--- src/rtl/traffic_light_ctrl.sv ---
// Two-road intersection sequencer with an on-demand side/pedestrian phase.
// A per-state down-counter paces the phase FSM on each tick_en strobe.
module traffic_light_ctrl #(
    parameter int MAIN_TICKS = 5,
    parameter int SIDE_TICKS = 4,
    parameter int YEL_TICKS  = 2,
    parameter int RED_TICKS  = 1
) (
    input  logic       clk,
    input  logic       reset,
    input  logic       tick_en,
    input  logic       side_req,
    input  logic       ped_req,
    output logic [2:0] main_light,
    output logic [2:0] side_light,
    output logic       ped_walk,
    output logic       ped_ack,
    output logic [2:0] phase,
    output logic [2:0] timer
);
    typedef enum logic [2:0] {
        MAIN_G = 3'd0,
        MAIN_Y = 3'd1,
        RED_A  = 3'd2,
        SIDE_G = 3'd3,
        SIDE_Y = 3'd4,
        RED_B  = 3'd5
    } state_t;

    localparam logic [2:0] MAIN_LD = 3'(MAIN_TICKS - 1);
    localparam logic [2:0] SIDE_LD = 3'(SIDE_TICKS - 1);
    localparam logic [2:0] YEL_LD  = 3'(YEL_TICKS - 1);
    localparam logic [2:0] RED_LD  = 3'(RED_TICKS - 1);

    state_t     state_q, state_d;
    logic [2:0] timer_q, timer_d;
    logic       ped_pend_q, ped_pend_d;
    logic       side_pend_q, side_pend_d;
    logic       ped_ack_q, ped_ack_d;
    logic       advance;
    logic       enter_side;

    function automatic logic [2:0] load_of(input state_t s);
        case (s)
            MAIN_G:         return MAIN_LD;
            MAIN_Y, SIDE_Y: return YEL_LD;
            RED_A, RED_B:   return RED_LD;
            SIDE_G:         return SIDE_LD;
            default:        return MAIN_LD;
        endcase
    endfunction

    always_comb begin
        state_d = state_q;
        timer_d = timer_q;
        advance = 1'b0;
        if (tick_en) begin
            if (timer_q != 3'd0) timer_d = timer_q - 3'd1;
            else                 advance = 1'b1;
        end
        // MAIN_G parks at timer 0 until a request is pending.
        case (state_q)
            MAIN_G:  if (advance && (ped_pend_q || side_pend_q)) state_d = MAIN_Y;
            MAIN_Y:  if (advance) state_d = RED_A;
            RED_A:   if (advance) state_d = SIDE_G;
            SIDE_G:  if (advance) state_d = SIDE_Y;
            SIDE_Y:  if (advance) state_d = RED_B;
            RED_B:   if (advance) state_d = MAIN_G;
            default: state_d = MAIN_G;
        endcase
        if (state_d != state_q) timer_d = load_of(state_d);

        // Entering SIDE_G serves everything, including same-cycle requests.
        enter_side  = (state_d == SIDE_G) && (state_q != SIDE_G);
        ped_pend_d  = enter_side ? 1'b0 : (ped_pend_q | ped_req);
        side_pend_d = enter_side ? 1'b0 : (side_pend_q | side_req);
        ped_ack_d   = ped_req & ~ped_pend_q;
    end

    always_ff @(posedge clk or negedge reset) begin
        if (!reset) begin
            state_q     <= MAIN_G;
            timer_q     <= MAIN_LD;
            ped_pend_q  <= 1'b0;
            side_pend_q <= 1'b0;
            ped_ack_q   <= 1'b0;
        end else begin
            state_q     <= state_d;
            timer_q     <= timer_d;
            ped_pend_q  <= ped_pend_d;
            side_pend_q <= side_pend_d;
            ped_ack_q   <= ped_ack_d;
        end
    end

    always_comb begin
        main_light = 3'b100;
        side_light = 3'b100;
        ped_walk   = 1'b0;
        case (state_q)
            MAIN_G: main_light = 3'b001;
            MAIN_Y: main_light = 3'b010;
            SIDE_G: begin
                side_light = 3'b001;
                ped_walk   = 1'b1;
            end
            SIDE_Y: side_light = 3'b010;
            default: ;
        endcase
    end

    assign phase   = state_q;
    assign timer   = timer_q;
    assign ped_ack = ped_ack_q;

endmodule

--- config.mk ---
export PLATFORM = ihp-sg13g2
export DESIGN_NAME = traffic_light_ctrl
export DESIGN_NICKNAME = d
export VERILOG_FILES = /design/src/rtl/traffic_light_ctrl.sv
export SDC_FILE = /design/constraint.sdc
export NUM_CORES = 1
export LEC_CHECK = 0
export ABC_AREA = 1
export BUFFER_PORTS_ARGS = -buffer_cell sg13g2_buf_2
export CAP_MARGIN = 20
export CORE_AREA = 25 25 88 91
export CTS_CLUSTER_SIZE = 4
export DETAILED_ROUTE_END_ITERATION = 16
export DIE_AREA = 0 0 113 116
export GPL_TIMING_DRIVEN = 1
export PLACE_DENSITY = 0.49
export REMOVE_ABC_BUFFERS = 1
export SLEW_MARGIN = 40
export SYNTH_ARGS = -nofsm -noshare
export SYNTH_HDL_FRONTEND = slang
export SYNTH_SLANG_ARGS = --single-unit
export TNS_END_PERCENT = 10
--- constraint.sdc ---
create_clock -name clk -period 2.8 [get_ports clk]
set_input_delay 0.14 -clock clk [delete_from_list [all_inputs] [get_ports clk]]
set_output_delay 0.14 -clock clk [all_outputs]
set_load 0.01 [all_outputs]
* After elaboration in Yosys (flattened, before gate mapping)
Index checks and enable logic that the tools add are counted.
** Storage, ports and cells
- Bits in registers :: 9
- Input bits :: 5
- Output and inout bits :: 14
- Word-level logic and storage cells :: 50
** Cells by class
- Add/sub/neg operators :: 1
- Eq/ne operators :: 12
- Mux-type cells :: 18
- Bitwise gates (word level) :: 4
- Reductions and logical operators :: 10
** Operator list (count)
- $mux W3 :: 9
- $pmux W3 S6 :: 1
- $eq A3 B2 Y1 const B :: 4
- $eq A3 B3 Y1 const B :: 4
- $pmux W3 S2 :: 2
- $pmux W3 S3 :: 1
- $eq A3 B1 Y1 const B :: 2
- $mux W1 :: 5
- $reduce_bool A2 Y1 :: 2
- $reduce_or A2 Y1 :: 2
- $logic_not A3 Y1 :: 1
- $ne A3 B2 Y1 const B :: 1
- $ne A3 B3 Y1 :: 1
- $reduce_bool A3 Y1 :: 1
- $sub A3 B1 Y3 const B :: 1
- $logic_and A1 B1 Y1 :: 2
- $or A1 B1 Y1 :: 2
- $reduce_and A2 Y1 :: 1
- $and A1 B1 Y1 :: 1
- $logic_or A1 B1 Y1 :: 1
- $not A1 Y1 :: 1

* Depth between registers and ports, before layout
Gate-level depths: netlist of run 1.
- Depth after elaboration :: 10
- Mapped depth :: 12
- Mapped depth without buffers :: 12

* Worst setup path before layout of run 1
Ideal clock, no wire load.
- Path kind :: flip-flop to flip-flop
- Start point :: register state_q[2], in the netlist phase[2]
- End point :: register timer_q[1], in the netlist timer[1]
- Library setup time :: 0.122 ns
- Arrival :: 1.091 ns
- Required time :: 2.678 ns
- Slack :: 1.587 ns
- Cell stages (with the launch flop) :: 9
- Path buffers :: 0
- Clock period less this slack :: 1.213 ns
- Cells stage by stage :: dfrbpq_1 > inv_1 > nor3_1 > nor2b_1 > nor2b_2 > nand3_1 > nand3_1 > nor3_1 > nor2_1
** Between the ends
- Word-level cells in the longest chain between the ends :: 6
- Elaborated cells on any way between the ends :: 26
- Those cells by class :: 11 x eq/ne; 9 x mux; 6 x reduce/logical
** Ends and longest elaborated chain
- start, declared :: RTL line 35 : state_t state_q, state_d;
- start signal, assigned :: RTL line 88 : state_q <= state_d;
- $eq A3 B3 Y1, or another cell as far along :: RTL line 62 : case (state_q)
- $pmux W3 S6 :: RTL line 62
- $eq A3 B2 Y1, or another cell as far along :: RTL line 44 : case (s)
- $reduce_or A2 Y1 :: RTL line 44
- $pmux W3 S3 :: RTL line 44
- $mux W3 :: RTL line 71 : if (state_d != state_q) timer_d = load_of(state_d);
- end signal, assigned :: RTL line 89 : timer_q <= timer_d;
- end, declared :: RTL line 36 : logic [2:0] timer_q, timer_d;
Parallel ways exist; a longest one is shown, timed or not.
A chain may end at the register's enable or synchronous reset.

* Worst setup path in the final report of run 1
- Start point :: register timer_q[0], in the netlist timer[0]
- End point :: register timer_q[1], in the netlist timer[1]
** Between the ends
- Word-level cells in the longest chain between the ends :: 10
- Elaborated cells on any way between the ends :: 27
- Those cells by class :: 1 x add/sub; 6 x eq/ne; 13 x mux; 7 x reduce/logical
** Ends and longest elaborated chain
- $reduce_bool A3 Y1 (*) :: RTL line 58 : if (timer_q != 3'd0) timer_d = timer_q - 3'd1;
- $mux W1 (*) :: RTL line 58
- $mux W1 (*) :: RTL line 57 : if (tick_en) begin
- $logic_and A1 B1 Y1 :: RTL line 63 : MAIN_G: if (advance && (ped_pend_q || side_pend_q)) state_d = MAIN_Y;
- $mux W3 :: RTL line 63
- $pmux W3 S6 (*) :: RTL line 62
- named net state_d[0] :: RTL line 35
- $eq A3 B2 Y1, or another cell as far along :: RTL line 44
- $reduce_or A2 Y1 :: RTL line 44
- $pmux W3 S3 :: RTL line 44
- $mux W3 :: RTL line 71
The timed path passes the listed nets; every way through them passes the cells marked *. The select of a mux whose other input is x is not followed.

==> flow_summary_export.csv, run 1 <==
group,metric,value,unit
run_status,status,"complete, no violations",
yosys,synth_comb_area_leader,"simple AND/OR/NAND/NOR gates",
die,taps,0,
worst_setup_path,critPathKind,"reg -> reg",
worst_setup_path,crit_path_end_kind,"flip-flop",
die,dieHeight,116,um
route,vias,544,
global_route,overflow,0,
final_layout,nets,107,
final_layout,antenna_cells,0,
route,drt_iter0_drc,39,
placement,gp_congestion,0.5113,
worst_setup_path,reg2reg_depth,9,
pwr,power.density,513.4,nW/um2
final_layout,final_cell_mix,"buf_2, nand2_1, inv_1, nor2_1, dfrbpq_1",
yosys,yosys.area_share.simple,0.4115,
die,num_rows,17,
final_layout,fin_cells,101,
pwr,ir_drop,2.346,mV
placement,dpl_cell_area,1178,um2
job,cap_violations,0,
die,coreArea,4010,um2
worst_setup_path,crit_required,2840,ps
yosys,yosys_register_bits,9,
yosys,synth_xor_area_frac,0.01431,
worst_setup_path,startpoint_type,"flip-flop",
placement,portBuffers,18,
route,wirelength,2294,um
pwr,finalPower,621.3,uW
sta,post-route-period-util,0.5017,
yosys,yosys_warnings,1,
die,ios,19,
placement,dp.cells,97,
sta,fanout_violations,0,
yosys,synth_area_per_cell,12.84,um2
sta,hold_viol_final,0,
yosys,synthCells,79,
global_route,grt_pass1_vias,567,
global_route,grt_pass1_wl,3520,um
placement,dp_hpwl,1877,um
yosys,yosys.area.top_type_share,0.4347,
sta,drv_slew,0,
route,metal2_length,1152,um
clocking,clkTransAtPathRegs,70,ps
worst_setup_path,cp_max_fo,6,
global_route,track_usage,0.02544,
clocking,postCtsSetupBuffers,0,
final_layout,final_common_cell,"buf_2",
final_layout,drive_gt1_frac,0.2574,
clocking,cts_max_level,1,
die,dieArea,13110,um2
sta,finalSetupViolCount,0,
yosys,syn_area,1014,um2
sta,fin_crit,1405,ps
sta,finClkSkew,10.85,ps
worst_setup_path,arrival,1450,ps
sta,worst_pin_slew,241.5,ps
clocking,cts_buffer_depth,2,
sta,slew_headroom,0.9037,
clocking,cts_buffers,3,
clocking,cts.hold.buffers_added,0,
route,wl_metal4,38,um
global_route,antenna_found_initial,0,
clocking,root_buffer,"buf_2",
clocking,numClockSinks,9,
die,initial_utilization,0.2529,
route,antenna_left,0,
clocking,ctsResizeCount,0,
route,avgRoutedWirePerCell,22.71,um
pwr,leakagePower,175.3,nW
die,die_w,113,um
final_layout,postLayoutCellArea,1210,um2
final_layout,area_growth,19.32,%
route,dr_wl_metal3,1103,um
sta,tns,0,ps
yosys,yosysUniqueCellTypes,18,
clocking,cts_tree,"built",
sta,timing.fmax,711.9,MHz
clocking,clk_latency,160,ps
sta,rsz0062_at_grt,"no",
yosys,synth_top_area_cell,"dfrbpq_1",
yosys,synthTopCellsByArea,"dfrbpq_1, nand2_1, nor2_1, nand3_1, inv_1",
route,viasPerCell,5.386,
yosys,synth_compound_area_frac,0.07331,
global_route,grt_max_degree,9,
yosys,synth_seq_area_share,0.4347,
yosys,muxShareOfSynthArea,0,
route,firstDrtPassIters,4,
hold_path,min_path_type,"in -> async",
route,drc,0,
-- power by group --
part	total (mW)	internal (mW)	switching (mW)
registers	0.271	0.238	0.0326
logic	0.298	0.119	0.178
clock network	0.0528	0.0224	0.0302
total	0.621	0.380	0.241
-- path summary, 6_finish.rpt --
check / start / endpoint / slack [ps]
worst min register to register: ped_pend_q / ped_ack / 290
min in group clk: ped_req / ped_ack / 140
worst min-delay path: reset / phase[2] / 130
max in group asynchronous: reset / ped_ack / 2360
worst max-delay path: timer[0] / timer[1] / 1400
worst max register to register: timer[0] / timer[1] / 1400
-- synthesized netlist by cell type (all sizes together) --
cell type	instances
nand3	7
nand3b	1
a21oi	3
xor2	1
nor3	5
nor2b	5
dfrbpq	9
o21ai	4
a22oi	1
buf	1
nand2	19
inv	11
nand4	1
nor2	11
-- logic make-up (layout without fill, tap and decap cells) --
logic type	Yosys count	in the layout
compound gates	8	8
xor+xnor	1	1
buf+inv	12	34
flops	9	9
simple gates	49	49
-- per-layer routing --
| metal | part of all wire | vias up | global-route usage |
|---|---|---|---|
| Metal3 | 0.48 | 9 | 0.04423 |
| Metal5 | 0 | - | 0 |
| Metal2 | 0.50 | 231 | 0.05872 |
| Metal4 | 0.017 | 0 | 0 |
| Metal1 | - | 304 | - |
-- final cells by class --
class,count,area (um2)
Fill cell,295,2800
Multi-Input combinational cell,58,506.2
Sequential cell,9,440.9
Timing Repair Buffer,19,170.6
Inverter,11,59.88
Clock buffer,3,27.22
Clock inverter,1,5.443
-- critical path, stage by stage, from the launching register on --
cell and delay (ps):
dfrbpq_1 240, nor2_2 90, nand3_1 230, nand2_1 110
nor2b_2 160, nand2_2 80, nand2_1 50, nand3_1 140
nor3_1 120, nor2_1 60
-- registers in the layout (all words and copies together), names as in the netlist --
signal,count
phase,3
timer,3
ped_ack,1
ped_pend_q,1
side_pend_q,1
-- per-stage QoR --
step	setup WS (ps)	utilization	hold slack, ps
floorplan	1571	-	232.1
global placement	1430	0.2937	254.4
detailed placement	1441	0.2937	257.9
CTS	1398	0.3018	124.2
global route	1239	0.3018	112.3
finish	1395	0.3018	130.8
(Power assumes the default switching activity.)
==> inputs of run 2 (changes only) <==
==> constraint.sdc (replaced) <==
create_clock -name clk -period 1.34 [get_ports clk]
set_input_delay 0.067 -clock clk [delete_from_list [all_inputs] [get_ports clk]]
set_output_delay 0.067 -clock clk [all_outputs]
set_load 0.01 [all_outputs]
==> flow_summary_export.csv, run 2 (same netlist as run 1, synthesis figures left out) <==
group,metric,value,unit
worst_setup_path,cp_slowest_cell,"dfrbpq_1",
route,firstDrtPassIters,4,
sta,fin_crit,1218,ps
placement,dp.cells,106,
sta,slew_headroom,0.9017,
worst_setup_path,crit_path_end_kind,"flip-flop",
die,dieHeight,116,um
final_layout,antenna_cells,0,
worst_setup_path,reg2reg_depth,13,
worst_setup_path,critPathKind,"reg -> reg",
hold_path,min_path_type,"in -> async",
clocking,numClockSinks,9,
pwr,power.density,1065,nW/um2
clocking,clkTransAtPathRegs,70,ps
sta,finClkSkew,13.10,ps
clocking,cts_max_level,1,
route,wirelength,2365,um
global_route,antenna_found_initial,0,
route,wl_metal4,18,um
sta,post-route-period-util,0.9086,
worst_setup_path,crit_required,1400,ps
sta,hold_viol_final,0,
worst_setup_path,startpoint_type,"flip-flop",
worst_setup_path,r2r_start,"phase[1]",
sta,drv_slew,0,
worst_setup_path,arrival,1280,ps
sta,timing.fmax,821.4,MHz
die,coreArea,4010,um2
final_layout,drive_gt1_frac,0.2500,
pwr,finalPower,1.390,mW
clocking,cts_buffers,3,
die,die_w,113,um
sta,fanout_violations,0,
placement,portBuffers,18,
placement,dp_hpwl,1932,um
final_layout,nets,118,
sta,worst_pin_slew,246.4,ps
route,antenna_left,0,
global_route,overflow,0,
global_route,grt_pass1_vias,578,
die,initial_utilization,0.2529,
die,ios,19,
final_layout,fin_cells,112,
clocking,cts_tree,"built",
sta,tns,0,ps
route,dr_wl_metal3,1065,um
die,taps,0,
pwr,ir_drop,5.189,mV
clocking,root_buffer,"buf_2",
final_layout,final_util,0.3253,
final_layout,area_growth,28.62,%
route,viasPerCell,5.045,
clocking,clk_latency,170,ps
worst_setup_path,crit_start,"phase[1]",
pwr,leakagePower,169.4,nW
clocking,cts.hold.buffers_added,0,
sta,finalSetupViolCount,0,
worst_setup_path,path_cells,"nor2_1, inv_1, nor2_1, nand2_1, nand2_1, nor2_2, nand2_2, nand2_1, nand3_1, buf_4, nor2b_1, nor2b_1, nor2_1",
run_status,status,"complete, no violations",
route,avgRoutedWirePerCell,21.12,um
die,dieArea,13110,um2
route,vias,565,
final_layout,final_cell_mix,"buf_2, nand2_1, inv_1, buf_1",
worst_setup_path,cp-endpoint,"timer[1]",
job,cap_violations,0,
route,drt_iter0_drc,40,
clocking,cts_buffer_depth,2,
worst_setup_path,cp_max_fo,6,
global_route,grt_max_degree,9,
placement,gp_congestion,0.5235,
route,metal2_length,1281,um
global_route,grt_pass1_wl,3686,um
route,drc,0,
worst_setup_path,max_stage_delay,270,ps
global_route,track_usage,0.02646,
placement,dpl_cell_area,1243,um2
final_layout,n_fill_cell,296,
worst_setup_path,ff2ff_setup_slack,120,ps
final_layout,final_common_cell,"buf_2",
die,num_rows,17,
final_layout,postLayoutCellArea,1305,um2
worst_setup_path,timing.rr.end,"timer[1]",
run 2: changes by cell type in the layout (fill, tap and decap cells not counted):
cell | before | now
buf_1 | 1 | 10
buf_4 | 0 | 2
run 2: critical path: cells and delay by family (launching register included):
| family | cells | cell delay (ps) |
|---|---|---|
| buffers and inverters | 2 | 160 |
| AND/OR/NAND/NOR | 11 | 690 |
| flip-flops | 1 | 270 |
run 2: repair_timing:
| item | 4_1_cts | 5_1_grt |
|---|---|---|
| endpoints found under the setup margin | 0 | 2 |
| setup buffers | 0 | 2 |
| endpoints found under the hold margin | 0 | 0 |
| resized for setup | 0 | 0 |
run 2: metal layers:
metal | global-route usage | vias to the layer above | share of wire
Metal5 | 0 | - | 0
Metal4 | 0 | 0 | 0.0076
Metal3 | 0.04423 | 6 | 0.45
Metal2 | 0.06329 | 234 | 0.54
Metal1 | - | 325 | -
run 2: per-stage QoR:
stage          hold WS (ps)  setup slack (ps)
2_1_floorplan         159.1             111.2
5_1_grt               31.41            -19.27
3_5_place_dp          231.1             85.06
4_1_cts               41.14             67.11
6_report              51.73             122.5
3_3_place_gp          229.0             93.13
run 2: worst min path at each step:
stage               start  endpoint
floorplan           reset   ped_ack
global placement    reset  phase[2]
detailed placement  reset  phase[2]
CTS                 reset  phase[2]
global route        reset  phase[2]
finish              reset  phase[2]
run 2: final cells by class:
class / instances / area [um2] / area share
clock inverters: 1 / 5.443 / 0.004172
inverters: 11 / 59.88 / 0.04590
flip-flops and latches: 9 / 440.9 / 0.3380
clock buffers: 3 / 27.22 / 0.02086
multi-input cells: 58 / 506.2 / 0.3880
repair buffers: 30 / 264.9 / 0.2031
run 2: report_power, final:
part,internal (mW),switching [mW],total [mW]
sequential,0.497,0.0487,0.545
combinational,0.317,0.411,0.728
clock,0.0470,0.0691,0.116
total,0.860,0.529,1.39
==> inputs of run 3 (changes only) <==
--- a/config.mk
+++ b/config.mk
@@ -6,7 +6,7 @@
 export NUM_CORES = 1
 export LEC_CHECK = 0
 export ABC_AREA = 1
-export BUFFER_PORTS_ARGS = -buffer_cell sg13g2_buf_2
+export BUFFER_PORTS_ARGS = -buffer_cell sg13g2_buf_4
 export CAP_MARGIN = 20
 export CORE_AREA = 25 25 88 91
 export CTS_CLUSTER_SIZE = 4
@@ -14,7 +14,6 @@
 export DIE_AREA = 0 0 113 116
 export GPL_TIMING_DRIVEN = 1
 export PLACE_DENSITY = 0.49
-export REMOVE_ABC_BUFFERS = 1
 export SLEW_MARGIN = 40
 export SYNTH_ARGS = -nofsm -noshare
 export SYNTH_HDL_FRONTEND = slang
==> flow_summary_export.csv, run 3 (same netlist as run 1, synthesis figures left out) <==
group,metric,value,unit
run_status,status,"complete, no violations",
worst_setup_path,cp_max_fo,6,
global_route,use_metal4,0,
hold_path,min_path_type,"in -> reg",
placement,portBuffers,18,
final_layout,postLayoutCellArea,1424,um2
sta,timing.fmax,803.1,MHz
clocking,clk_latency,160,ps
worst_setup_path,arrival,1300,ps
global_route,grt_max_degree,8,
placement,gp_congestion,0.4872,
final_layout,nets,121,
worst_setup_path,cp_top_family,"simple AND/OR/NAND/NOR gates",
route,vias,583,
sta,timing.final.ws_setup,94.81,ps
die,dieArea,13110,um2
worst_setup_path,cp_slowest_cell,"dfrbpq_2",
die,num_rows,17,
die,taps,0,
sta,fanout_violations,0,
sta,finalSetupViolCount,0,
pwr,ir_drop,7.685,mV
clocking,clkTransAtPathRegs,60,ps
clocking,root_buffer,"buf_2",
pwr,combPwrFrac,0.554,
job,cap_violations,0,
global_route,busiest_layer,"Metal2",
sta,worst_pin_slew,211.9,ps
pwr,seqPwrFrac,0.371,
final_layout,final_common_cell,"buf_4",
sta,fin_crit,1245,ps
route,firstDrtPassIters,4,
sta,post-route-period-util,0.9292,
pwr,p_clk_frac,0.075,
die,ios,19,
global_route,grt_pass1_vias,590,
sta,hold_viol_final,0,
pwr,finalPower,1.478,mW
pwr,power.density,1037,nW/um2
final_layout,n_fill_cell,277,
clocking,numClockSinks,9,
sta,finClkSkew,4.167,ps
final_layout,final_cell_mix,"buf_4, nand2_1, buf_1, inv_1, nor2_1",
worst_setup_path,crit_path_end_kind,"flip-flop",
die,die_w,113,um
final_layout,area_growth,40.43,%
worst_setup_path,max_stage_delay,200,ps
pwr,leakagePower,167.2,nW
placement,preCtsSetupSlack,20.62,ps
worst_setup_path,crit_required,1390,ps
global_route,grt_pass1_wl,3535,um
die,dieHeight,116,um
clocking,cts_tree,"built",
worst_setup_path,critPathKind,"reg -> reg",
die,coreArea,4010,um2
global_route,overflow,0,
global_route,use_metal2,0.06505,
pwr,power_switching,536.4,uW
route,viasPerCell,5.070,
clocking,cts_max_level,1,
placement,dp_hpwl,1870,um
final_layout,drive_gt1_frac,0.2609,
worst_setup_path,cp_common_cell,"nand2_1",
route,metal2_length,1222,um
clocking,cts_buffer_depth,2,
sta,tns,0,ps
die,initial_utilization,0.2529,
route,dr_wl_metal3,1039,um
clocking,cts.hold.buffers_added,0,
route,wirelength,2302,um
clocking,cts_buffers,3,
placement,dpl_cell_area,1334,um2
sta,drv_slew,0,
route,antenna_left,0,
worst_setup_path,path_buf_inv,2,
route,drc,0,
route,wl_metal4,40,um
worst_setup_path,startpoint_type,"flip-flop",
final_layout,antenna_cells,0,
sta,slew_headroom,0.9155,
yosys,synthesis.nets,84,
pwr,sw_frac_of_total,0.3630,
worst_setup_path,path_cells,"nor2_2, nand3_1, buf_4, nand2_1, nor2b_2, nand2_2, nand2_1, nand3_1, buf_1, nand2_1, o21ai_1",
global_route,antenna_found_initial,0,
route,avgRoutedWirePerCell,20.02,um
pwr,internal-power,941.0,uW
route,drt_iter0_drc,57,
global_route,grt_use_metal3,0.03919,
global_route,track_usage,0.02544,
-- run 3: changes by cell type in the layout (fill, tap and decap cells not counted), sizes merged --
cell,previous run,this run
buf,33,36
-- run 3: path summary, 6_finish.rpt --
| path | depth (start not counted) | to | from | slack (ps) |
|---|---|---|---|---|
| setup reg to reg | 11 | timer[0] | timer[0] | 90 |
| hold reg to reg | 1 | ped_ack | ped_pend_q | 280 |
| max in group asynchronous | 2 | side_pend_q | reset | 980 |
| setup / recovery | 11 | timer[0] | timer[0] | 90 |
| hold / removal | 3 | ped_ack | ped_req | 60 |
| min in group asynchronous | 1 | phase[2] | reset | 80 |
-- run 3: power groups by stage --
| stage | clock, mW | combinational (mW) | sequential [mW] |
|---|---|---|---|
| floorplan | 0 | 0.400 | 0.572 |
| global placement | 0 | 0.760 | 0.551 |
| detailed placement | 0 | 0.763 | 0.551 |
| CTS | 0.114 | 0.767 | 0.544 |
| global route | 0.125 | 0.919 | 0.560 |
| finish | 0.111 | 0.818 | 0.549 |
-- run 3: per-stage QoR --
stage | cells | hold WS [ps] | util
after CTS | 109 | 52.85 | 0.3407
after global routing | 115 | 61.54 | 0.3552
after detailed placement | 105 | 230.6 | 0.3326
after floorplan | 79 | 159.1 | -
final | 115 | 61.10 | 0.3552
after global placement | 105 | 231.3 | 0.3326
-- run 3: routing by layer --
metal | share of wire | vias to the layer above
Metal2 | 0.53 | 245
Metal3 | 0.45 | 8
Metal5 | 0 | -
Metal1 | - | 330
Metal4 | 0.017 | 0
-- run 3: layout make-up --
| cell class | instances | area [um2] | share of cell area |
|---|---|---|---|
| Inverter | 11 | 59.88 | 0.04204 |
| Sequential cell | 9 | 444.5 | 0.3121 |
| Clock buffer | 3 | 27.22 | 0.01911 |
| Multi-Input combinational cell | 58 | 509.8 | 0.3580 |
| Clock inverter | 1 | 5.443 | 0.003822 |
| Timing Repair Buffer | 33 | 377.4 | 0.2650 |
-- run 3: worst register-to-register path, stage delays in order, from the launching register on --
cell and delay [ps]:
dfrbpq_2 200, nor2_2 80, nand3_1 100, buf_4 110, nand2_1 60, nor2b_2 140, nand2_2 70, nand2_1 40
nand3_1 160, buf_1 110, nand2_1 40, o21ai_1 40
-- run 3: what timing repair did --
action | CTS | global route
endpoints found under the setup margin | 0 | 3
gates resized for setup | 0 | 3
setup buffers | 0 | 6
